<file path="src/rtl/fb_pkg.sv">
// Shared frame-buffer definitions: screen geometry, bus widths, the rectangle
// writer state encoding and coordinate types. Reused by display path and game logic.
package fb_pkg;

    localparam int WIDTH  = 640;                        // visible pixels per row, also address stride
    localparam int HEIGHT = 480;                        // visible rows
    localparam int ADDR_W = $clog2(WIDTH*HEIGHT) + 1;   // 20
    localparam int DATA_W = $clog2(256) + 1;            // 9

    typedef enum logic [1:0] {IDLE, DRAW, DONE} state_t;

    typedef logic [9:0]        x_t;
    typedef logic [8:0]        y_t;
    typedef logic [ADDR_W-1:0] addr_t;
    typedef logic [DATA_W-1:0] color_t;

    // Length of a span starting at pos, clipped to end at limit; zero when pos is off-screen.
    function automatic logic [10:0] clipSpan(input logic [10:0] pos,
                                             input logic [10:0] len,
                                             input logic [10:0] limit);
        logic [10:0] room;
        room = (pos < limit) ? (limit - pos) : 11'd0;
        return (len < room) ? len : room;
    endfunction

endpackage

</file>
<file path="src/rtl/fb_raster_counter.sv">
// Raster walker for one rectangle: column/row counters plus a row-base address
// accumulator, so no multiplier is needed while drawing. Exposes next-position
// values so the owner can register the write address directly.
// With FB_RECT_WRITER_OUTLINE_EN defined, also flags whether the next position
// lies on the rectangle border.
module fb_raster_counter
    import fb_pkg::*;
(
    input  logic              clk,
    input  logic              reset,
    input  logic              load,         // start a new rectangle at (0,0)
    input  logic              advance,      // step one pixel in raster order
    input  logic              clear,        // return to the idle position
    input  logic [ADDR_W-1:0] loadRowBase,  // y*WIDTH of the first row
    input  logic [9:0]        lastCol,      // clipped width - 1
    input  logic [8:0]        lastRow,      // clipped height - 1
    output logic [9:0]        colNext,
    output logic [ADDR_W-1:0] rowBaseNext,
`ifdef FB_RECT_WRITER_OUTLINE_EN
    output logic              nextOnEdge,
`endif
    output logic              colLast,
    output logic              rowLast
);

    x_t    col;
    y_t    row;
    addr_t rowBase;
    y_t    rowNext;

    assign colLast = (col == lastCol);
    assign rowLast = (row == lastRow);

`ifdef FB_RECT_WRITER_OUTLINE_EN
    // Border test on the position about to become current.
    assign nextOnEdge = (colNext == 10'd0) || (colNext == lastCol) ||
                        (rowNext == 9'd0)  || (rowNext == lastRow);
`endif

    // Next position: clear beats load beats advance; row wrap bumps the row base by one stride.
    always_comb begin
        colNext     = col;
        rowNext     = row;
        rowBaseNext = rowBase;
        if (clear) begin
            colNext     = '0;
            rowNext     = '0;
            rowBaseNext = '0;
        end else if (load) begin
            colNext     = '0;
            rowNext     = '0;
            rowBaseNext = loadRowBase;
        end else if (advance) begin
            if (colLast) begin
                colNext     = '0;
                rowNext     = row + 9'd1;
                rowBaseNext = rowBase + addr_t'(WIDTH);
            end else begin
                colNext = col + 10'd1;
            end
        end
    end

    // Position registers.
    always_ff @(posedge clk) begin
        if (reset) begin
            col     <= '0;
            row     <= '0;
            rowBase <= '0;
        end else begin
            col     <= colNext;
            row     <= rowNext;
            rowBase <= rowBaseNext;
        end
    end

endmodule

</file>
<file path="src/rtl/fb_rect_writer.sv">
// Rectangle filler for the image frame buffer (address x + WIDTH*y). Takes one
// command per valid/ready handshake, clips it to the screen and issues one
// registered RAM write per clock in raster order.
// Optional: FB_RECT_WRITER_OUTLINE_EN adds cmd_outline (draw border only).
module fb_rect_writer
    import fb_pkg::*;
(
    input  logic              clk,
    input  logic              reset,
    input  logic              cmd_valid,
    output logic              cmd_ready,
    input  logic [9:0]        cmd_x,
    input  logic [8:0]        cmd_y,
    input  logic [9:0]        cmd_w,
    input  logic [8:0]        cmd_h,
    input  logic [DATA_W-1:0] cmd_color,
`ifdef FB_RECT_WRITER_OUTLINE_EN
    input  logic              cmd_outline,
`endif
    input  logic              abort,
    output logic              busy,
    output logic              done,
    output logic              wEn,
    output logic [ADDR_W-1:0] addr,
    output logic [DATA_W-1:0] dataIn
);

    state_t state, stateNext;

    // Latched command, valid while drawing.
    x_t    xLat;
    x_t    lastColLat;
    y_t    lastRowLat;

    // Clipped geometry of the incoming command.
    x_t    wEffNew;
    y_t    hEffNew;
    logic  cmdEmpty;
    addr_t rowBaseNew;

    // Controls and next values of the registered outputs.
    logic  load, advance, clear;
    logic  readyNext, busyNext, doneNext, wEnNext, pixelOn;
    addr_t addrNext;
    color_t dataNext;

    // Counter interface; selects feed the freshly clipped command on the load cycle.
    x_t    lastColSel, xSel, colNext;
    y_t    lastRowSel;
    addr_t rowBaseNext;
    logic  colLast, rowLast;

    assign wEffNew    = x_t'(clipSpan({1'b0, cmd_x}, {1'b0, cmd_w}, 11'(WIDTH)));
    assign hEffNew    = y_t'(clipSpan({2'b0, cmd_y}, {2'b0, cmd_h}, 11'(HEIGHT)));
    assign cmdEmpty   = (wEffNew == '0) || (hEffNew == '0);
    assign rowBaseNew = addr_t'(cmd_y) * addr_t'(WIDTH);

    assign lastColSel = load ? (wEffNew - 10'd1) : lastColLat;
    assign lastRowSel = load ? (hEffNew - 9'd1)  : lastRowLat;
    assign xSel       = load ? cmd_x : xLat;

`ifdef FB_RECT_WRITER_OUTLINE_EN
    logic outlineLat, nextOnEdge;
    // Interior positions of an outline command still take their cycle, just without a write.
    assign pixelOn = (load ? cmd_outline : outlineLat) ? nextOnEdge : 1'b1;
`else
    assign pixelOn = 1'b1;
`endif

    fb_raster_counter uRaster (
        .clk         (clk),
        .reset       (reset),
        .load        (load),
        .advance     (advance),
        .clear       (clear),
        .loadRowBase (rowBaseNew),
        .lastCol     (lastColSel),
        .lastRow     (lastRowSel),
        .colNext     (colNext),
        .rowBaseNext (rowBaseNext),
`ifdef FB_RECT_WRITER_OUTLINE_EN
        .nextOnEdge  (nextOnEdge),
`endif
        .colLast     (colLast),
        .rowLast     (rowLast)
    );

    // State register.
    always_ff @(posedge clk) begin
        if (reset) state <= IDLE;
        else       state <= stateNext;
    end

    // Next state and next output values; abort takes priority over the final write.
    always_comb begin
        stateNext = state;
        load      = 1'b0;
        advance   = 1'b0;
        clear     = 1'b0;
        readyNext = 1'b0;
        busyNext  = 1'b0;
        doneNext  = 1'b0;
        wEnNext   = 1'b0;
        addrNext  = addr;
        dataNext  = dataIn;
        case (state)
            IDLE: begin
                if (cmd_valid) begin
                    if (cmdEmpty) begin
                        stateNext = DONE;
                        doneNext  = 1'b1;
                    end else begin
                        stateNext = DRAW;
                        load      = 1'b1;
                        busyNext  = 1'b1;
                        wEnNext   = pixelOn;
                        addrNext  = rowBaseNext + addr_t'(xSel) + addr_t'(colNext);
                        dataNext  = cmd_color;
                    end
                end else begin
                    readyNext = 1'b1;
                end
            end
            DRAW: begin
                if (abort) begin
                    stateNext = IDLE;
                    clear     = 1'b1;
                    readyNext = 1'b1;
                end else if (colLast && rowLast) begin
                    stateNext = DONE;
                    clear     = 1'b1;
                    doneNext  = 1'b1;
                end else begin
                    advance   = 1'b1;
                    busyNext  = 1'b1;
                    wEnNext   = pixelOn;
                    addrNext  = rowBaseNext + addr_t'(xSel) + addr_t'(colNext);
                end
            end
            DONE: begin
                stateNext = IDLE;
                readyNext = 1'b1;
            end
            default: begin
                stateNext = IDLE;
                readyNext = 1'b1;
            end
        endcase
    end

    // Registered outputs.
    always_ff @(posedge clk) begin
        if (reset) begin
            cmd_ready <= 1'b1;
            busy      <= 1'b0;
            done      <= 1'b0;
            wEn       <= 1'b0;
            addr      <= '0;
            dataIn    <= '0;
        end else begin
            cmd_ready <= readyNext;
            busy      <= busyNext;
            done      <= doneNext;
            wEn       <= wEnNext;
            addr      <= addrNext;
            dataIn    <= dataNext;
        end
    end

    // Command latch, captured only when a non-empty command is accepted.
    always_ff @(posedge clk) begin
        if (reset) begin
            xLat       <= '0;
            lastColLat <= '0;
            lastRowLat <= '0;
`ifdef FB_RECT_WRITER_OUTLINE_EN
            outlineLat <= 1'b0;
`endif
        end else if (load) begin
            xLat       <= cmd_x;
            lastColLat <= wEffNew - 10'd1;
            lastRowLat <= hEffNew - 9'd1;
`ifdef FB_RECT_WRITER_OUTLINE_EN
            outlineLat <= cmd_outline;
`endif
        end
    end

endmodule

</file>
<file path="config.mk">
export PLATFORM = asap7
export DESIGN_NAME = fb_rect_writer
export DESIGN_NICKNAME = d
export VERILOG_FILES = /design/src/rtl/fb_pkg.sv /design/src/rtl/fb_raster_counter.sv /design/src/rtl/fb_rect_writer.sv
export SDC_FILE = /design/constraint.sdc
export NUM_CORES = 1
export LEC_CHECK = 0
export BUFFER_PORTS_ARGS = -buffer_cell BUFx4_ASAP7_75t_R
export CORE_ASPECT_RATIO = 0.9
export CORE_MARGIN = 2
export CORE_UTILIZATION = 40
export CORNER = TC
export DETAILED_ROUTE_END_ITERATION = 8
export PLACE_DENSITY = 0.67
export SLEW_MARGIN = 5
export SYNTH_ARGS = -nofsm -noshare
export SYNTH_HDL_FRONTEND = slang
export SYNTH_SLANG_ARGS = --single-unit
</file>
<file path="constraint.sdc">
# times in ps, capacitances in fF
create_clock -name clk -period 2640 [get_ports clk]
set_input_delay 396 -clock clk [delete_from_list [all_inputs] [get_ports clk]]
set_output_delay 396 -clock clk [all_outputs]
set_load 0.5 [all_outputs]
</file>
<file path="asap7_excerpts/config.mk">
# Excerpt of asap7/config.mk
# The design's config.mk overrides what is set with ?=.
export DONT_USE_CELLS          = *x1p*_ASAP7* *xp*_ASAP7*
export DONT_USE_CELLS          += SDF* ICG*
export PLACE_DENSITY ?= 0.60
export MIN_ROUTING_LAYER       ?= M2
export MIN_CLK_ROUTING_LAYER   ?= M4
export MAX_ROUTING_LAYER       ?= M7
</file>
<file path="asap7_excerpts/tech.lef">
# Excerpt of asap7/lef/asap7_tech_1x_201209.lef
LAYER M1
  TYPE ROUTING ;
  DIRECTION VERTICAL ;
  PITCH 0.036 ;
  WIDTH 0.018 ;
END M1
LAYER M2
  TYPE ROUTING ;
  DIRECTION HORIZONTAL ;
  WIDTH 0.018 ;
  PITCH 0.045 0.036 ;
END M2
LAYER M3
  TYPE ROUTING ;
  DIRECTION VERTICAL ;
  PITCH 0.036 ;
  WIDTH 0.018 ;
END M3
LAYER M4
  TYPE ROUTING ;
  DIRECTION HORIZONTAL ;
  PITCH 0.048 ;
  WIDTH 0.024 ;
END M4
LAYER M5
  TYPE ROUTING ;
  DIRECTION VERTICAL ;
  PITCH 0.048 ;
  WIDTH 0.024 ;
END M5
LAYER M6
  TYPE ROUTING ;
  DIRECTION HORIZONTAL ;
  PITCH 0.064 ;
  WIDTH 0.032 ;
END M6
LAYER M7
  TYPE ROUTING ;
  DIRECTION VERTICAL ;
  PITCH 0.064 ;
  WIDTH 0.032 ;
  TYPE ROUTING ;
  DIRECTION VERTICAL ;
END M7
# Excerpt of asap7/lef/asap7sc7p5t_28_R_1x_220121a.lef
SITE asap7sc7p5t
  CLASS CORE ;
  SIZE 0.054 BY 0.270 ;
END asap7sc7p5t
</file>
<file path="asap7_excerpts/setRC.tcl">
# Excerpt of asap7/setRC.tcl
# Resistance in kohm and capacitance in fF, per um of wire. Final timing uses extracted values instead.
set_layer_rc -layer M2 -resistance 4.62311E-02 -capacitance 1.84542E-01
set_layer_rc -layer M3 -resistance 3.63251E-02 -capacitance 1.53955E-01
set_layer_rc -layer M4 -resistance 2.03083E-02 -capacitance 1.89434E-01
set_layer_rc -layer M5 -resistance 1.93005E-02 -capacitance 1.71593E-01
set_layer_rc -layer M6 -resistance 1.18619E-02 -capacitance 1.76146E-01
set_layer_rc -layer M7 -resistance 1.25311E-02 -capacitance 1.47030E-01
set_wire_rc -signal -resistance 3.23151E-02 -capacitance 1.73323E-01
set_wire_rc -clock -resistance 5.13971E-02 -capacitance 1.44549E-01
</file>
<file path="asap7_excerpts/cells.lib">
/* An excerpt, not the whole library; the values are those that the flow read. It holds, for a
   selection of cell families, the type with the most total area after synthesis of the first run.
   Some cells of the worst setup path after layout of the first run are included. Some of that
   path's arcs have their delay table, with only the index points near the path's slews and loads.
   Of an arc's conditions, only those that set its delay on the path are kept. All files have the
   units and conditions of the first. Everything else is left out. */
/* asap7/lib/NLDM/asap7sc7p5t_AO_RVT_TT_nldm_211120.lib.gz */
library (asap7sc7p5t_AO_RVT_TT_nldm_211120) {
  delay_model : table_lookup;
  capacitive_load_unit (1,ff);
  leakage_power_unit : "1pW";
  time_unit : "1ps";
  voltage_unit : "1V";
  nom_temperature : 25;
  nom_voltage : 0.7;
  operating_conditions (PVT_0P7V_25C) {
    process : 1;
    temperature : 25;
    voltage : 0.7;
  }
  lu_table_template (delay_template_7x7_x1) {
    variable_1 : input_net_transition;
    variable_2 : total_output_net_capacitance;
  }
  cell (AO21x1_ASAP7_75t_R) {
    area : 0.08748;
    leakage_power () {
      value : 121.333;
    }
    pin (Y) {
      direction : output;
      function : "(A1 * A2) + (B)";
      max_capacitance : 46.08;
      timing () {
        related_pin : "A2";
        timing_sense : positive_unate;
        timing_type : combinational;
        cell_fall (delay_template_7x7_x1) {
          index_1 ("5, 10, 20");
          index_2 ("2.88, 5.76");
          values ( \
            "27.1458, 36.7926", \
            "28.467, 38.1198", \
            "31.5679, 41.2373" \
          );
        }
      }
    }
    pin (A1) {
      direction : input;
      capacitance : 0.556025;
    }
    pin (A2) {
      direction : input;
      capacitance : 0.57002;
    }
    pin (B) {
      direction : input;
      capacitance : 0.570737;
    }
  }
}
/* asap7/lib/NLDM/asap7sc7p5t_INVBUF_RVT_TT_nldm_220122.lib.gz */
library (asap7sc7p5t_INVBUF_RVT_TT_nldm_211120) {
  lu_table_template (delay_template_7x7_x1) {
    variable_1 : input_net_transition;
    variable_2 : total_output_net_capacitance;
  }
  cell (BUFx4_ASAP7_75t_R) {
    area : 0.10206;
    pin (Y) {
      direction : output;
      function : "A";
      max_capacitance : 184.32;
      timing () {
        related_pin : "A";
        timing_sense : positive_unate;
        timing_type : combinational;
        cell_fall (delay_template_7x7_x1) {
          index_1 ("5, 10, 20");
          index_2 ("5.76, 11.52");
          values ( \
            "29.8807, 35.8191", \
            "31.5193, 37.4587", \
            "35.1102, 41.0524" \
          );
        }
      }
    }
    pin (A) {
      direction : input;
      capacitance : 0.538751;
    }
  }
}
/* asap7/lib/NLDM/asap7sc7p5t_SEQ_RVT_TT_nldm_220123.lib */
library (asap7sc7p5t_SEQ_RVT_TT_nldm_220123) {
  cell (DFFHQNx1_ASAP7_75t_R) {
    area : 0.2916;
    leakage_power () {
      value : 229.737;
    }
    pin (QN) {
      direction : output;
      function : "IQN";
      max_capacitance : 46.08;
    }
    pin (CLK) {
      direction : input;
      capacitance : 0.474736;
    }
    pin (D) {
      direction : input;
      capacitance : 0.558822;
    }
    ff (IQN,IQNN) {
      clocked_on : "CLK";
      next_state : "!D";
    }
  }
}
/* asap7/lib/NLDM/asap7sc7p5t_SIMPLE_RVT_TT_nldm_211120.lib.gz */
library (asap7sc7p5t_SIMPLE_RVT_TT_nldm_211120) {
  lu_table_template (delay_template_7x7_x1) {
    variable_1 : input_net_transition;
    variable_2 : total_output_net_capacitance;
  }
  cell (AND3x1_ASAP7_75t_R) {
    area : 0.08748;
    pin (Y) {
      direction : output;
      function : "(A * B * C)";
      max_capacitance : 46.08;
      timing () {
        related_pin : "B";
        timing_sense : positive_unate;
        timing_type : combinational;
        cell_fall (delay_template_7x7_x1) {
          index_1 ("40, 80");
          index_2 ("0.72, 1.44, 2.88");
          values ( \
            "24.8667, 27.6454, 32.6509", \
            "31.8246, 34.7575, 39.8673" \
          );
        }
      }
    }
    pin (A) {
      direction : input;
      capacitance : 0.589755;
    }
    pin (B) {
      direction : input;
      capacitance : 0.553015;
    }
    pin (C) {
      direction : input;
      capacitance : 0.55229;
    }
  }
  cell (MAJx2_ASAP7_75t_R) {
    area : 0.13122;
    pin (Y) {
      direction : output;
      function : "(A * B) + (A * C) + (B * C)";
      max_capacitance : 92.16;
      timing () {
        related_pin : "C";
        timing_sense : positive_unate;
        timing_type : combinational;
        when : "(!A * B)";
        cell_fall (delay_template_7x7_x1) {
          index_1 ("5, 10, 20");
          index_2 ("1.44, 2.88");
          values ( \
            "27.1026, 30.654", \
            "28.7274, 32.2831", \
            "31.6061, 35.1627" \
          );
        }
      }
    }
    pin (A) {
      direction : input;
      capacitance : 0.597618;
    }
    pin (B) {
      direction : input;
      capacitance : 1.12771;
    }
    pin (C) {
      direction : input;
      capacitance : 0.95901;
    }
  }
  cell (NAND2x1_ASAP7_75t_R) {
    area : 0.08748;
    pin (Y) {
      direction : output;
      function : "(!A) + (!B)";
      max_capacitance : 46.08;
      timing () {
        related_pin : "A";
        timing_sense : negative_unate;
        timing_type : combinational;
        cell_rise (delay_template_7x7_x1) {
          index_1 ("40, 80, 160");
          index_2 ("23.04, 46.08");
          values ( \
            "111.945, 202.613", \
            "126.7, 217.199", \
            "157.212, 247.532" \
          );
        }
      }
    }
    pin (A) {
      direction : input;
      capacitance : 0.990183;
    }
    pin (B) {
      direction : input;
      capacitance : 0.990331;
    }
  }
  cell (NOR2x1_ASAP7_75t_R) {
    area : 0.08748;
    leakage_power () {
      value : 82.0628;
    }
    pin (Y) {
      direction : output;
      function : "(!A * !B)";
      max_capacitance : 46.08;
    }
    pin (A) {
      direction : input;
      capacitance : 1.00136;
    }
    pin (B) {
      direction : input;
      capacitance : 1.01718;
    }
  }
  cell (OR4x1_ASAP7_75t_R) {
    area : 0.10206;
    pin (Y) {
      direction : output;
      function : "(A) + (B) + (C) + (D)";
      max_capacitance : 46.08;
      timing () {
        related_pin : "D";
        timing_sense : positive_unate;
        timing_type : combinational;
        cell_fall (delay_template_7x7_x1) {
          index_1 ("20, 40, 80");
          index_2 ("0.72, 1.44, 2.88");
          values ( \
            "39.549, 43.6281, 50.2253", \
            "42.9612, 47.0284, 53.5922", \
            "47.8582, 52.0525, 58.8766" \
          );
        }
      }
    }
    pin (A) {
      direction : input;
      capacitance : 0.596175;
    }
    pin (B) {
      direction : input;
      capacitance : 0.551855;
    }
    pin (C) {
      direction : input;
      capacitance : 0.547777;
    }
    pin (D) {
      direction : input;
      capacitance : 0.567232;
    }
  }
  cell (XNOR2x1_ASAP7_75t_R) {
    area : 0.17496;
    pin (Y) {
      direction : output;
      function : "(A * B) + (!A * !B)";
      max_capacitance : 46.08;
      timing () {
        related_pin : "B";
        timing_sense : positive_unate;
        timing_type : combinational;
        when : "A";
        cell_fall (delay_template_7x7_x1) {
          index_1 ("20, 40, 80");
          index_2 ("0.72, 1.44");
          values ( \
            "22.696, 25.1206", \
            "28.4958, 30.9651", \
            "36.5114, 39.0664" \
          );
        }
      }
    }
    pin (A) {
      direction : input;
      capacitance : 1.51956;
    }
    pin (B) {
      direction : input;
      capacitance : 1.51635;
    }
  }
  cell (XNOR2x2_ASAP7_75t_R) {
    area : 0.16038;
    leakage_power () {
      value : 236.537;
    }
    pin (Y) {
      direction : output;
      function : "(A * B) + (!A * !B)";
      max_capacitance : 92.16;
    }
    pin (A) {
      direction : input;
      capacitance : 0.972655;
    }
    pin (B) {
      direction : input;
      capacitance : 0.940348;
    }
  }
}
</file>
**The excerpt's cells in the synthesized netlist of the first run**

Instances and area:

| library cell | number | total area (um^2) |
|---|---|---|
| DFFHQNx1 | 102 | 29.743 |
| XNOR2x2 | 49 | 7.859 |
| NOR2x1 | 83 | 7.261 |
| AO21x1 | 71 | 6.211 |
| AND3x1 | 39 | 3.412 |
| NAND2x1 | 34 | 2.974 |
| OR4x1 | 26 | 2.654 |
| MAJx2 | 20 | 2.624 |
| XNOR2x1 | 3 | 0.525 |
| types not in the excerpt (39) | 614 | 64.356 |
| total | 1041 | 127.619 |

**Cell delays on the worst setup path of the routed design of the first run**

With extracted wires. A load is pins plus wire; the timer also models wire resistance, so a delay can differ from the table's value at that load.

- Path kind: input -> register
- Arrival at the input port: 396.0 ps

Arc by arc:

| library cell | arc | edge in and out | wire delay to the input (ps) | input transition (ps) | fanout | output load (fF) | cell delay (ps) | arrival at the output (ps) |
|---|---|---|---|---|---|---|---|---|
| BUFx4 | A->Y | fall->fall | 0.0 | 0.1 | 10 | 8.54 | 30.5 | 426.5 |
| OR4x1 | B->Y | fall->fall | 1.2 | 24.4 | 11 | 9.12 | 70.4 | 498.1 |
| OR3x1 | B->Y | fall->fall | 2.3 | 74.8 | 6 | 5.54 | 60.7 | 561.0 |
| AND3x1 | B->Y | fall->fall | 0.6 | 46.7 | 1 | 0.53 | 25.3 | 586.9 |
| OR5x1 | B->Y | fall->fall | 0.0 | 8.4 | 2 | 2.27 | 49.6 | 636.5 |
| OR3x2 | A->Y | fall->fall | 0.2 | 28.2 | 7 | 5.41 | 48.5 | 685.3 |
| AND2x2 | B->Y | fall->fall | 0.5 | 29.2 | 15 | 12.65 | 46.5 | 732.2 |
| AO221x1 | A2->Y | fall->fall | 0.8 | 50.4 | 6 | 6.50 | 60.5 | 793.5 |
| OR3x2 | B->Y | fall->fall | 0.6 | 52.6 | 15 | 10.78 | 64.8 | 859.0 |
| NAND2x1 | A->Y | fall->rise | 2.1 | 49.9 | 29 | 25.79 | 120.7 | 981.7 |
| AO21x1 | A2->Y | rise->rise | 3.7 | 250.6 | 3 | 3.71 | 56.6 | 1042.0 |
| XNOR2x2 | B->Y | rise->rise | 0.3 | 40.0 | 1 | 0.71 | 31.1 | 1073.4 |
| [9 not listed] | n/a | n/a | n/a | n/a | n/a | n/a | n/a | n/a |
| MAJx2 | C->Y | fall->fall | 0.1 | 11.4 | 2 | 2.10 | 30.7 | 1428.9 |
| MAJx2 | C->Y | fall->fall | 0.1 | 16.6 | 1 | 1.00 | 29.5 | 1458.6 |
| MAJx2 | C->Y | fall->fall | 0.1 | 12.8 | 2 | 2.02 | 30.9 | 1489.6 |
| MAJx2 | C->Y | fall->fall | 0.2 | 16.4 | 1 | 1.01 | 29.5 | 1519.2 |
| MAJx2 | C->Y | fall->fall | 0.1 | 12.7 | 2 | 2.09 | 31.0 | 1550.3 |
| MAJx2 | C->Y | fall->fall | 0.2 | 16.8 | 1 | 1.04 | 29.7 | 1580.2 |
| MAJx2 | C->Y | fall->fall | 0.1 | 13.1 | 3 | 2.35 | 31.8 | 1612.1 |
| AO221x1 | B1->Y | fall->fall | 0.2 | 17.3 | 1 | 0.74 | 30.2 | 1642.4 |
| AO21x1 | A2->Y | fall->fall | 0.1 | 15.1 | 6 | 4.31 | 34.6 | 1677.1 |
| OR4x1 | D->Y | fall->fall | 0.4 | 35.2 | 1 | 1.56 | 46.7 | 1724.3 |
| XNOR2x1 | B->Y | fall->fall | 0.1 | 20.9 | 1 | 1.11 | 24.2 | 1748.6 |
| AOI21x1 | A2->Y | fall->rise | 0.1 | 18.7 | 1 | 0.61 | 13.3 | 1762.0 |

- Data arrival time: 1762.1 ps
- Data required time: 2695.4 ps
- Slack: 933.4 ps

==> key figures, run 1 <==
Logic synthesis
  • Sequential area share after synthesis: 23.31%
  • Synth cell types: 48
  • Cells after Synth: 1041
  • Largest area contributor in the synthesized netlist: DFFHQNx1
  • Ys async rst share: 0%
  • Top cells by area, synth: DFFHQNx1 (23%), XNOR2x2 (6.2%), NOR2x1 (5.7%)
  • Synth top area share: 23.31%
  • Yosys synthesis warning count: 1
  • Average size of a mapped cell: 0.1226 um2
  • Synthesized flop and latch total: between 100 and 150
  • Synth Cell Area: 127.6 um2
  • Syn nets: 1108
  • Synth Flop Type: DFFHQNx1

Clock tree
  • PostCTS Resize Cnt: 0
  • Clock transition at the registers of the reported paths: ~34 ps
  • Clock Tree Buf Depth: 2
  • CTS tree: built
  • CTS Buf Count: 9
  • Worst skew pair latency: between 70 and 80 ps
  • Post-CTS Setup Inserts: 0
  • H-tree depth: 3
  • CTS sink cnt: about 100
  • Clock Root Buffer: BUFx4
  • Hold-fix buffers at CTS: 0

Final layout
  • Nets: ~1100
  • Final Cell Area: about 140 um2
  • Antenna diodes: 0
  • Area Overhead vs Synth: 6.546%
  • Share of cells above drive strength 1: 36.70%

STA
  • RSZ-0062 raised after global routing: no
  • Slew Viols, Final: 0
  • Min cycle time layout: 1707 ps
  • Fmax: about 590 MHz
  • Worst-margin pin slew: 253.3 ps
  • Hold_ws: roughly 57 ps
  • Period utilisation layout: between 60 and 70%
  • Setup Skew: between 7 and 8 ps
  • Slew margin rel.: between 20% and 30%
  • Final setup violation count: 0
  • Final TNS setup: 0 ps
  • Fin. Hold Viols: 0

Routing
  • DRT Pass-1 Iters: 4
  • WL M4: 232 um
  • Routed WL: around 2.6 mm
  • Vias/cell: 7.689
  • Residual DRC count: 0
  • Drt first-iter violations: between 200 and 300
  • Wire per inst: ~2.2 um
  • Wl on M2: 1.153 mm
  • Post-route ant nets: 0
  • M3 wirelength from detailed routing: roughly 1.2 mm
  • Vias: between 9000 and 10000

Outcome
  • Status: complete, no violations

Power and ir drop
  • Sw frac: approximately a third
  • Pwr per Cell Area: roughly 1000 nW/um2
  • Comb power frac: between 40% and 50%
  • Internal: roughly 0.000090 W
  • Total net switching power: between 0.00004 and 0.00005 W
  • Clock share of power: a little over a fifth
  • Sequential power share: a little under two fifths
  • Leak pwr: around 110 nW
  • Peak supply drop: between 0.4 and 0.5 mV

Placed design
  • Placed Area: around 130 um2
  • Final HPWL DP: about 2.0 mm
  • # port buffers: slightly above 80
  • Placer Congestion: approximately 0.57

Floorplan
  • Die area: around 480 um2
  • DIE HEIGHT: 20.95 um
  • Top-level I/O count: 84
  • Core ar.: approximately 310 um2
  • Row count: between 60 and 70
  • Starting density of the core: between 40 and 50%
  • Die extent in x: 22.83 um

Critical path
  • CP startpoint kind: input pin
  • Nature of the critical path endpoint: flip-flop
  • Req. time, crit path: about 2700 ps
  • Slowest-stage cell, CP: NAND2x1
  • Critical Path Max Stage Delay: 121 ps
  • Most used cell, CP: MAJx2
  • Setup CP Type: in -> reg
  • Worst path arrival time: ~1800 ps
  • Crit Path Max Fanout: 29

Global routing
  • Total Routing Usage GR: 6.502%
  • M4 usage: roughly 2.2%
  • Grt total ovfl: 0
  • Global-route wire length before repair: between 4 and 5 mm
  • Vias in the first global route: around 8200
  • Largest net degree at the start of global routing: 75
  • GR Layer Usage M2: about 17%
  • Global routing usage on M3: a little under an eighth
  • Most Crowded Layer GR: M2

Flow run
  • Total of max-cap violations: 0

Worst hold path
  • Hold crit path type: reg -> reg
==> power by group through the flow <==
stage / Combinational, W / Sequential [W] / Clock, W
after detailed placement: 0.0000551 / 0.0000543 / 0
final: 0.0000551 / 0.0000522 / 0.0000298
after CTS: 0.0000553 / 0.0000522 / 0.0000303
after global placement: 0.0000550 / 0.0000542 / 0
after floorplan: 0.0000475 / 0.0000540 / 0
after global routing: 0.0000578 / 0.0000524 / 0.0000316
==> stage by stage <==
stage / total power, W / setup slack [ps] / cells / util, %
after global routing: 0.0001418 / 896.6 / 1192 / 43.35
after global placement: 0.0001092 / 879.2 / 1176 / 42.63
after floorplan: 0.0001016 / 1058 / 1041 / -
final: 0.0001371 / 933.4 / 1192 / 43.35
after detailed placement: 0.0001094 / 865.1 / 1176 / 42.63
after CTS: 0.0001378 / 942.5 / 1192 / 43.35
==> area by class of cell <==
type / instances / area [um2]
Clock buffer: 10 / 1.356
Clock inverter: 6 / 0.9040
Fill cell: 1582 / 177.7
Inverter: 91 / 3.980
Multi-Input combinational cell: 775 / 87.82
Sequential cell: 102 / 29.74
Tap cell: 124 / 3.616
Timing Repair Buffer: 84 / 8.558
==> placed cells by master, fill, tap and decap left out, drive strengths merged <==
cell     synthesis  final
NOR2            83     83
NAND2           34     34
OR2             18     18
AOI21           23     23
AND3            40     40
OA22             1      1
AND5            12     12
OA31             5      5
CKINVDC          0      1
OA211           43     43
NOR3             9      9
AO22             9      9
NAND3            7      7
INV             91     96
AO31             2      2
DFFHQN         102    102
AOI211          11     11
XNOR2           52     52
FA              16     16
AOI22            4      4
XOR2            37     37
OR3             70     70
BUF             73     94
AND4            20     20
AO21            73     73
AND2            67     67
OA222            1      1
OR4             26     26
OAI21           32     32
OA21            33     33
AO221            6      6
AO32             3      3
OAI22            1      1
OR5              7      7
AOI221           3      3
AO211            7      7
MAJ             20     20
==> final timing paths <==
kind / startpoint / end / slack, ps / cells after the start
setup / recovery: cmd_x[1] / addr[16] / 933 / 33
hold / removal: uRaster.rowBase[5] / uRaster.rowBase[5] / 57 / 1
setup reg to reg: state[0] / addr[16] / 1533 / 27
hold reg to reg: uRaster.rowBase[5] / uRaster.rowBase[5] / 57 / 1
==> per-layer routing <==
metal / share of wire, % / vias to the layer above
M5: 2.6 / 0
M7: 0 / -
M1: - / 3631
M4: 8.9 / 60
M6: 0 / 0
M3: 44 / 469
M2: 44 / 5005
==> flip-flops by register name, indices dropped and copies added (netlist names) <==
signal and count:
lastRowLat 9, xLat 10, done 1, addr 20, dataIn 9, state 2
uRaster.row 9, lastColLat 10, uRaster.col 10, cmd_ready 1, uRaster.rowBase 20, wEn 1
==> worst max-delay path, delay by kind of cell <==
kind            cells  cell delay, ps
buf+inv             1              30
simple gates       14             667
fa+ha+maj           9             303
xor+xnor            2              55
compound gates      7             290
==> cells by family after synthesis <==
group	share of synthesized area, %
AO/OA/AOI/OAI	23.83
XOR/XNOR	11.22
adder cells (fa/ha/maj)	4.616
buffers and inverters	7.883
flip-flops	23.31
AND/OR/NAND/NOR	29.14
==> cell usage after synthesis (8+ instances only) <==
library cell  count
AOI211x1         11
AND5x1           11
AOI21x1          23
NOR2x1           83
OR4x1            26
FAx1             16
BUFx3            10
OAI21x1          32
INVx1            91
OA211x2          43
NAND2x1          34
OR3x1            67
AND4x1           20
AO22x1            8
OR2x2            18
BUFx2            55
XOR2x2           37
AND2x2           66
NOR3x1            8
AO21x1           71
OA21x2           33
DFFHQNx1        102
AND3x1           39
XNOR2x2          49
MAJx2            20
(Power assumes the default switching activity.)
==> run 2: changes to the inputs <==
- clock period: 2640 -> 1575 ps (I/O delays scaled with it)
==> run 2 against run 1 <==
Sequential power rose by 68%; routed wire length rose by 0.15%; cell area rose by 0.23%; flip-flop and latch count did not move; total power rose by 63%; largest power group unchanged.
==> key figures, run 2 (synthesis results as in run 1) <==
Final layout
  • Non-Filler Instances: 1197 (was 1192)
  • Antenna diodes: 0 (unchanged)
  • Final Cell Area: 136.3 um2 (was 136.0 um2)
  • FF+latch area: 29.74 um2 (unchanged)
  • Commonest non-fill, non-tap cell in the layout: DFFHQNx1 (unchanged)
  • Largest registers: addr x20, uRaster.rowBase x20 (unchanged)
  • Commonest non-fill, non-tap cells in the layout: DFFHQNx1 (102), BUFx4 (92), INVx1 (91) (unchanged)
  • Area Overhead vs Synth: 6.786% (was 6.546%)
  • # fillers: 1584 (was 1582)
  • Share of cells above drive strength 1: 37.00% (was 36.70%)
  • Nets: 1135 (was 1130)
  • Multi-input combinational cell area: 87.82 um2 (unchanged)

Routing
  • Routed WL: 2.612 mm (was 2.608 mm)
  • Vias: 9126 (was 9165)
  • M3 wirelength from detailed routing: 1.154 mm (was 1.152 mm)
  • Vias/cell: 7.624 (was 7.689)
  • Top Metal Used: M5 (unchanged)
  • Residual DRC count: 0 (unchanged)
  • Wire per inst: 2.182 um (was 2.188 um)
  • Post-route ant nets: 0 (unchanged)
  • WL M4: 225 um (was 232 um)
  • Drt first-iter violations: 196 (was 280)
  • DRT Pass-1 Iters: 4 (unchanged)
  • Wl on M2: 1.165 mm (was 1.153 mm)

Critical path
  • Req. time, crit path: 1632 ps (was 2695 ps)
  • WP buf/inv: 1 (unchanged)
  • Setup CP Type: in -> reg (unchanged)
  • Slowest-stage cell, CP: OR4x1 (was NAND2x1)
  • Nature of the critical path endpoint: flip-flop (unchanged)
  • Crit. path cell count: 31 (was 33)
  • Worst r2r src: state[0] (unchanged)
  • Worst setup startpoint: cmd_x[1] (unchanged)
  • CP startpoint kind: input pin (unchanged)
  • Reg-to-reg endpoint: addr[16] (unchanged)
  • Critical Path End: addr[16] (unchanged)
  • Cell family with most CP delay: simple AND/OR/NAND/NOR gates (unchanged)
  • Flop-to-flop setup slack: 555 ps (was 1533 ps)
  • Crit Path Max Fanout: 15 (was 29)
  • Critical Path Max Stage Delay: 69 ps (was 121 ps)
  • Worst path arrival time: 1499 ps (was 1762 ps)
  • Most used cell, CP: MAJx2 (unchanged)
  • Reg2reg path depth: 25 (was 27)

Clock tree
  • Clock transition at the registers of the reported paths: 37 ps (was 34 ps)
  • CTS tree: built (unchanged)
  • Clock Tree Buf Depth: 2 (unchanged)
  • H-tree depth: 3 (unchanged)
  • Hold-fix buffers at CTS: 0 (unchanged)
  • PostCTS Resize Cnt: 0 (unchanged)
  • CTS Buf Count: 9 (unchanged)
  • Clock Root Buffer: BUFx4 (unchanged)
  • Post-CTS Setup Inserts: 0 (unchanged)
  • CTS sink cnt: 102 (unchanged)
  • Worst skew pair latency: 76 ps (was 72 ps)

STA
  • Period utilisation layout: about nine tenths
  • RSZ-0062 raised after global routing: no (unchanged)
  • Final setup violation count: 0 (unchanged)
  • Slew margin rel.: 60.76% (was 20.85%)
  • Slew Viols, Final: 0 (unchanged)
  • Fmax: slightly below 700 MHz
  • Setup Skew: 9.722 ps (was 7.400 ps)
  • Final TNS setup: 0 ps (unchanged)
  • Fin. Hold Viols: 0 (unchanged)
  • Worst-margin pin slew: 125.6 ps (was 253.3 ps)
  • Min cycle time layout: 1442 ps

Placed design
  • # port buffers: 83 (unchanged)
  • Placer Congestion: 0.5689 (was 0.5679)
  • Placed Area: 134.2 um2 (was 133.7 um2)
  • Dpl cells: 1181 (was 1176)
  • Final HPWL DP: 2.033 mm (was 1.987 mm)

Power and ir drop
  • Internal: 0.0001444 W (was 0.00008959 W)
  • Comb power frac: 41.4% (was 40.2%)
  • Peak supply drop: 0.5228 mV (was 0.4170 mV)
  • Total net switching power: 0.00007950 W (was 0.00004741 W)
  • Sequential power share: 39.1% (was 38.1%)
  • Sw frac: 35.49% (was 34.58%)
  • Clock share of power: 19.5% (was 21.7%)
  • Pwr per Cell Area: 1644 nW/um2 (was 1008 nW/um2)
  • Leak pwr: 112.7 nW (was 112.6 nW)

Floorplan
  • DIE HEIGHT: 20.95 um (unchanged)
  • Die area: 478.1 um2 (unchanged)
  • Core ar.: 313.7 um2 (unchanged)
  • Die extent in x: 22.83 um (unchanged)
  • Starting density of the core: 40.69% (unchanged)
  • Row count: 62 (unchanged)
  • Top-level I/O count: 84 (unchanged)

Flow run
  • Total of max-cap violations: 0 (unchanged)

Global routing
  • Vias in the first global route: 8068 (was 8150)
  • Grt total ovfl: 0 (unchanged)
  • Total Routing Usage GR: 6.499% (was 6.502%)
  • Largest net degree at the start of global routing: 45 (was 75)
  • Global-route wire length before repair: 4.125 mm (was 4.163 mm)

Outcome
  • Status: complete, no violations (unchanged)

Worst hold path
  • Hold crit path type: reg -> reg (unchanged)
==> run 2: cell types whose count changed in the layout (fill, tap and decap cells not counted), sizes merged <==
cell	change
CKINVDC	+1
BUF	+4
==> run 2: area by class of cell <==
type                    instances  share of cell area (%)
repair buffers                 89                   6.644
flip-flops and latches        102                   21.83
inverters                      91                   2.921
well taps                     124                   2.653
multi-input cells             775                   64.44
clock inverters                 7                  0.8452
clock buffers                   9                  0.6740
==> run 2: power groups by stage <==
stage / registers (W) / logic, W / clock network (W)
5_1_grt: 0.0000879 / 0.0000972 / 0.0000468
2_1_floorplan: 0.0000906 / 0.0000796 / 0
4_1_cts: 0.0000876 / 0.0000929 / 0.0000443
3_5_place_dp: 0.0000909 / 0.0000927 / 0
6_report: 0.0000876 / 0.0000927 / 0.0000437
3_3_place_gp: 0.0000910 / 0.0000924 / 0
==> run 2: through the flow <==
step | power, W | hold WS, ps | setup slack, ps | utilization (%)
2_1_floorplan | 0.0001702 | 55.35 | 152.7 | -
3_3_place_gp | 0.0001833 | 56.89 | 79.20 | 42.79
3_5_place_dp | 0.0001837 | 57.02 | 62.73 | 42.79
4_1_cts | 0.0002249 | 56.62 | 139.4 | 43.45
5_1_grt | 0.0002319 | 56.65 | 97.59 | 43.45
6_report | 0.0002240 | 56.64 | 133.0 | 43.45
==> run 2: routing by layer <==
layer / global-route usage [%] / up-vias
M7: 0 / -
M2: 16.29 / 4995
M3: 11.92 / 423
M1: - / 3643
M5: 1.221 / 0
M6: 0 / 0
M4: 2.192 / 65
==> run 2: worst register-to-register path: cells and delay by family (launching register included) <==
kind	cells	stage delay, ps
buffers and inverters	2	74
adders and majority gates	9	310
and+or+nand+nor	7	328
xor gates and xnor gates	1	25
AOI/OAI and AO/OA	6	197
DFF	1	70
==> run 2: how the worst min path moves through the flow <==
stage,startpoint,endpoint,cells after the start,slack (ps)
finish,uRaster.rowBase[0],uRaster.rowBase[0],1,57
global route,uRaster.rowBase[2],uRaster.rowBase[2],1,57
CTS,uRaster.rowBase[0],uRaster.rowBase[0],1,57
detailed placement,uRaster.rowBase[1],uRaster.rowBase[1],1,57
global placement,uRaster.rowBase[6],uRaster.rowBase[6],1,57
floorplan,uRaster.rowBase[0],uRaster.rowBase[0],1,55
==> run 3: changes to the inputs <==
- BUFFER_PORTS_ARGS: -buffer_cell BUFx4_ASAP7_75t_R -> -buffer_cell BUFx2_ASAP7_75t_R
- CORE_UTILIZATION: 40 -> 30
- PLACE_DENSITY: 0.67 -> 0.56
==> run 3 against run 2 <==
Routed wire length increased by 7.5%; hold slack better by 0.71 ps; total power up 5.6%; clock skew shrank 5.4 ps; largest cell class unchanged.
==> key figures, run 3 (synthesis results as in run 1) <==
Worst hold path
  • Hold Crit Depth: 1 (unchanged)
  • Hold crit path type: reg -> reg (unchanged)
  • Hold_sp: uRaster.rowBase[5] (was uRaster.rowBase[0])
  • End of the worst hold path: uRaster.rowBase[5] (was uRaster.rowBase[0])

Floorplan
  • DIE HEIGHT: 23.57 um (was 20.95 um)
  • Row count: 71 (was 62)
  • Core ar.: 415.1 um2 (was 313.7 um2)
  • Starting density of the core: 30.74% (was 40.69%)
  • Top-level I/O count: 84 (unchanged)
  • Die area: 606.6 um2 (was 478.1 um2)
  • Die extent in x: 25.74 um (was 22.83 um)

STA
  • Worst-margin pin slew: 170.5 ps (was 125.6 ps)
  • Setup Skew: 4.362 ps (was 9.722 ps)
  • Fin. Hold Viols: 0 (unchanged)
  • Min cycle time layout: 1448 ps (was 1442 ps)
  • Hold_ws: 57.34 ps (was 56.64 ps)
  • Slew Viols, Final: 0 (unchanged)
  • Slew margin rel.: 46.72% (was 60.76%)
  • Fmax: 690.6 MHz (was 693.5 MHz)
  • Period utilisation layout: 91.93% (was 91.55%)
  • RSZ-0062 raised after global routing: no (unchanged)
  • Final setup violation count: 0 (unchanged)
  • Final TNS setup: 0 ps (unchanged)

Critical path
  • Flop-to-flop setup slack: 565 ps (was 555 ps)
  • Slowest-stage cell, CP: OR4x1 (unchanged)
  • Req. time, crit path: 1626 ps (was 1632 ps)
  • Crit Path Max Fanout: 15 (unchanged)
  • Worst setup startpoint: cmd_x[1] (unchanged)
  • Reg2reg path depth: 26 (was 25)
  • Critical Path Max Stage Delay: 73 ps (was 69 ps)
  • Reg-to-reg endpoint: addr[17] (was addr[16])
  • Worst path arrival time: 1499 ps (about the same)
  • CP startpoint kind: input pin (unchanged)
  • Nature of the critical path endpoint: flip-flop (unchanged)
  • Setup CP Type: in -> reg (unchanged)
  • Worst r2r src: state[0] (unchanged)
  • Most used cell, CP: MAJx2 (unchanged)

Routing
  • Post-route ant nets: 0 (unchanged)
  • Wire per inst: 2.312 um (was 2.182 um)
  • Top Metal Used: M5 (unchanged)
  • Wl on M2: 1.303 mm (was 1.165 mm)
  • Vias/cell: 7.472 (was 7.624)
  • DRT Pass-1 Iters: 3 (was 4)
  • M3 wirelength from detailed routing: 1.255 mm (was 1.154 mm)
  • Drt first-iter violations: 251 (was 196)
  • WL M4: 183 um (was 225 um)
  • Routed WL: 2.809 mm (was 2.612 mm)
  • Vias: 9078 (was 9126)
  • Residual DRC count: 0 (unchanged)

Placed design
  • # port buffers: 83 (unchanged)
  • Final HPWL DP: 2.176 mm (was 2.033 mm)
  • Placer Congestion: 0.5610 (was 0.5689)

Final layout
  • Commonest non-fill, non-tap cells in the layout: DFFHQNx1 (102), INVx1 (91), NOR2x1 (83), BUFx2 (83), AO21x1 (71) (was DFFHQNx1 (102), BUFx4 (92), INVx1 (91))
  • Largest registers: addr x20, uRaster.rowBase x20 (unchanged)
  • Nets: 1136 (was 1135)
  • Share of cells above drive strength 1: 37.00% (unchanged)
  • Area Overhead vs Synth: 6.204% (was 6.786%)
  • Commonest non-fill, non-tap cell in the layout: DFFHQNx1 (unchanged)
  • Antenna diodes: 0 (unchanged)
  • Finished Core Util: 32.65% (was 43.45%)

Flow run
  • Total of max-cap violations: 0 (unchanged)

Power and ir drop
  • Leak pwr: 109.4 nW (was 112.7 nW)
  • Pwr per Cell Area: 1746 nW/um2 (was 1644 nW/um2)
  • Peak supply drop: 1.158 mV (was 0.5228 mV)

Clock tree
  • CTS Buf Count: 9 (unchanged)
  • Clock Root Buffer: BUFx8 (was BUFx4)
  • CTS tree: built (unchanged)
  • Post-CTS Setup Inserts: 0 (unchanged)
  • Clock transition at the registers of the reported paths: 21 ps (was 37 ps)
  • Clock Tree Buf Depth: 2 (unchanged)
  • Worst skew pair latency: 58 ps (was 76 ps)
  • Hold-fix buffers at CTS: 0 (unchanged)
  • H-tree depth: 3 (unchanged)
  • CTS sink cnt: 102 (unchanged)
  • PostCTS Resize Cnt: 0 (unchanged)

Global routing
  • Total Routing Usage GR: 5.470% (was 6.499%)
  • Grt total ovfl: 0 (unchanged)
  • Largest net degree at the start of global routing: 32 (was 45)
  • Vias in the first global route: 8083 (was 8068)
  • Global-route wire length before repair: 4.381 mm (was 4.125 mm)

Outcome
  • Status: complete, no violations (unchanged)
==> run 3: routing by layer <==
metal,up-vias,GRT usage [%]
M4,59,1.636
M6,0,0
M1,3642,-
M2,5038,13.92
M3,339,9.985
M5,0,1.099
M7,-,0
==> run 3: worst max-delay path by stage <==
stage,to
6_report,addr[17]
3_3_place_gp,addr[16]
2_1_floorplan,addr[16]
3_5_place_dp,addr[16]
4_1_cts,addr[17]
5_1_grt,addr[13]
==> run 3: final cells by class <==
| class | instances | area (um2) |
|---|---|---|
| clock inverters | 5 | 1.181 |
| clock buffers | 10 | 2.012 |
| fillers | 1905 | 279.6 |
| multi-input cells | 775 | 87.82 |
| repair buffers | 90 | 6.663 |
| inverters | 91 | 3.980 |
| well taps | 142 | 4.141 |
| flip-flops and latches | 102 | 29.74 |
==> run 3: per-stage QoR <==
stage / setup slack, ps / area [um2] / total power [W] / instances
after floorplan: 152.7 / 127.6 / 0.0001702 / 1041
final: 127.1 / 135.5 / 0.0002366 / 1215
after CTS: 138.8 / 135.5 / 0.0002386 / 1215
after global routing: 94.66 / 135.5 / 0.0002457 / 1215
after global placement: 82.88 / 132.3 / 0.0001814 / 1200
after detailed placement: 71.20 / 132.3 / 0.0001814 / 1200
==> run 3: critical path: cells and delay by family <==
kind	cells	cell delay [ps]
buffers and inverters	1	29
AO/OA/AOI/OAI	7	259
AND/OR/NAND/NOR	13	617
adder cells (fa/ha/maj)	9	309
XOR/XNOR	1	31
==> run 3: where the power goes <==
group	internal (W)	switching (W)
Sequential	0.0000850	0.00000285
Clock	0.0000281	0.0000305
Combinational	0.0000433	0.0000467
Total	0.000156	0.0000801
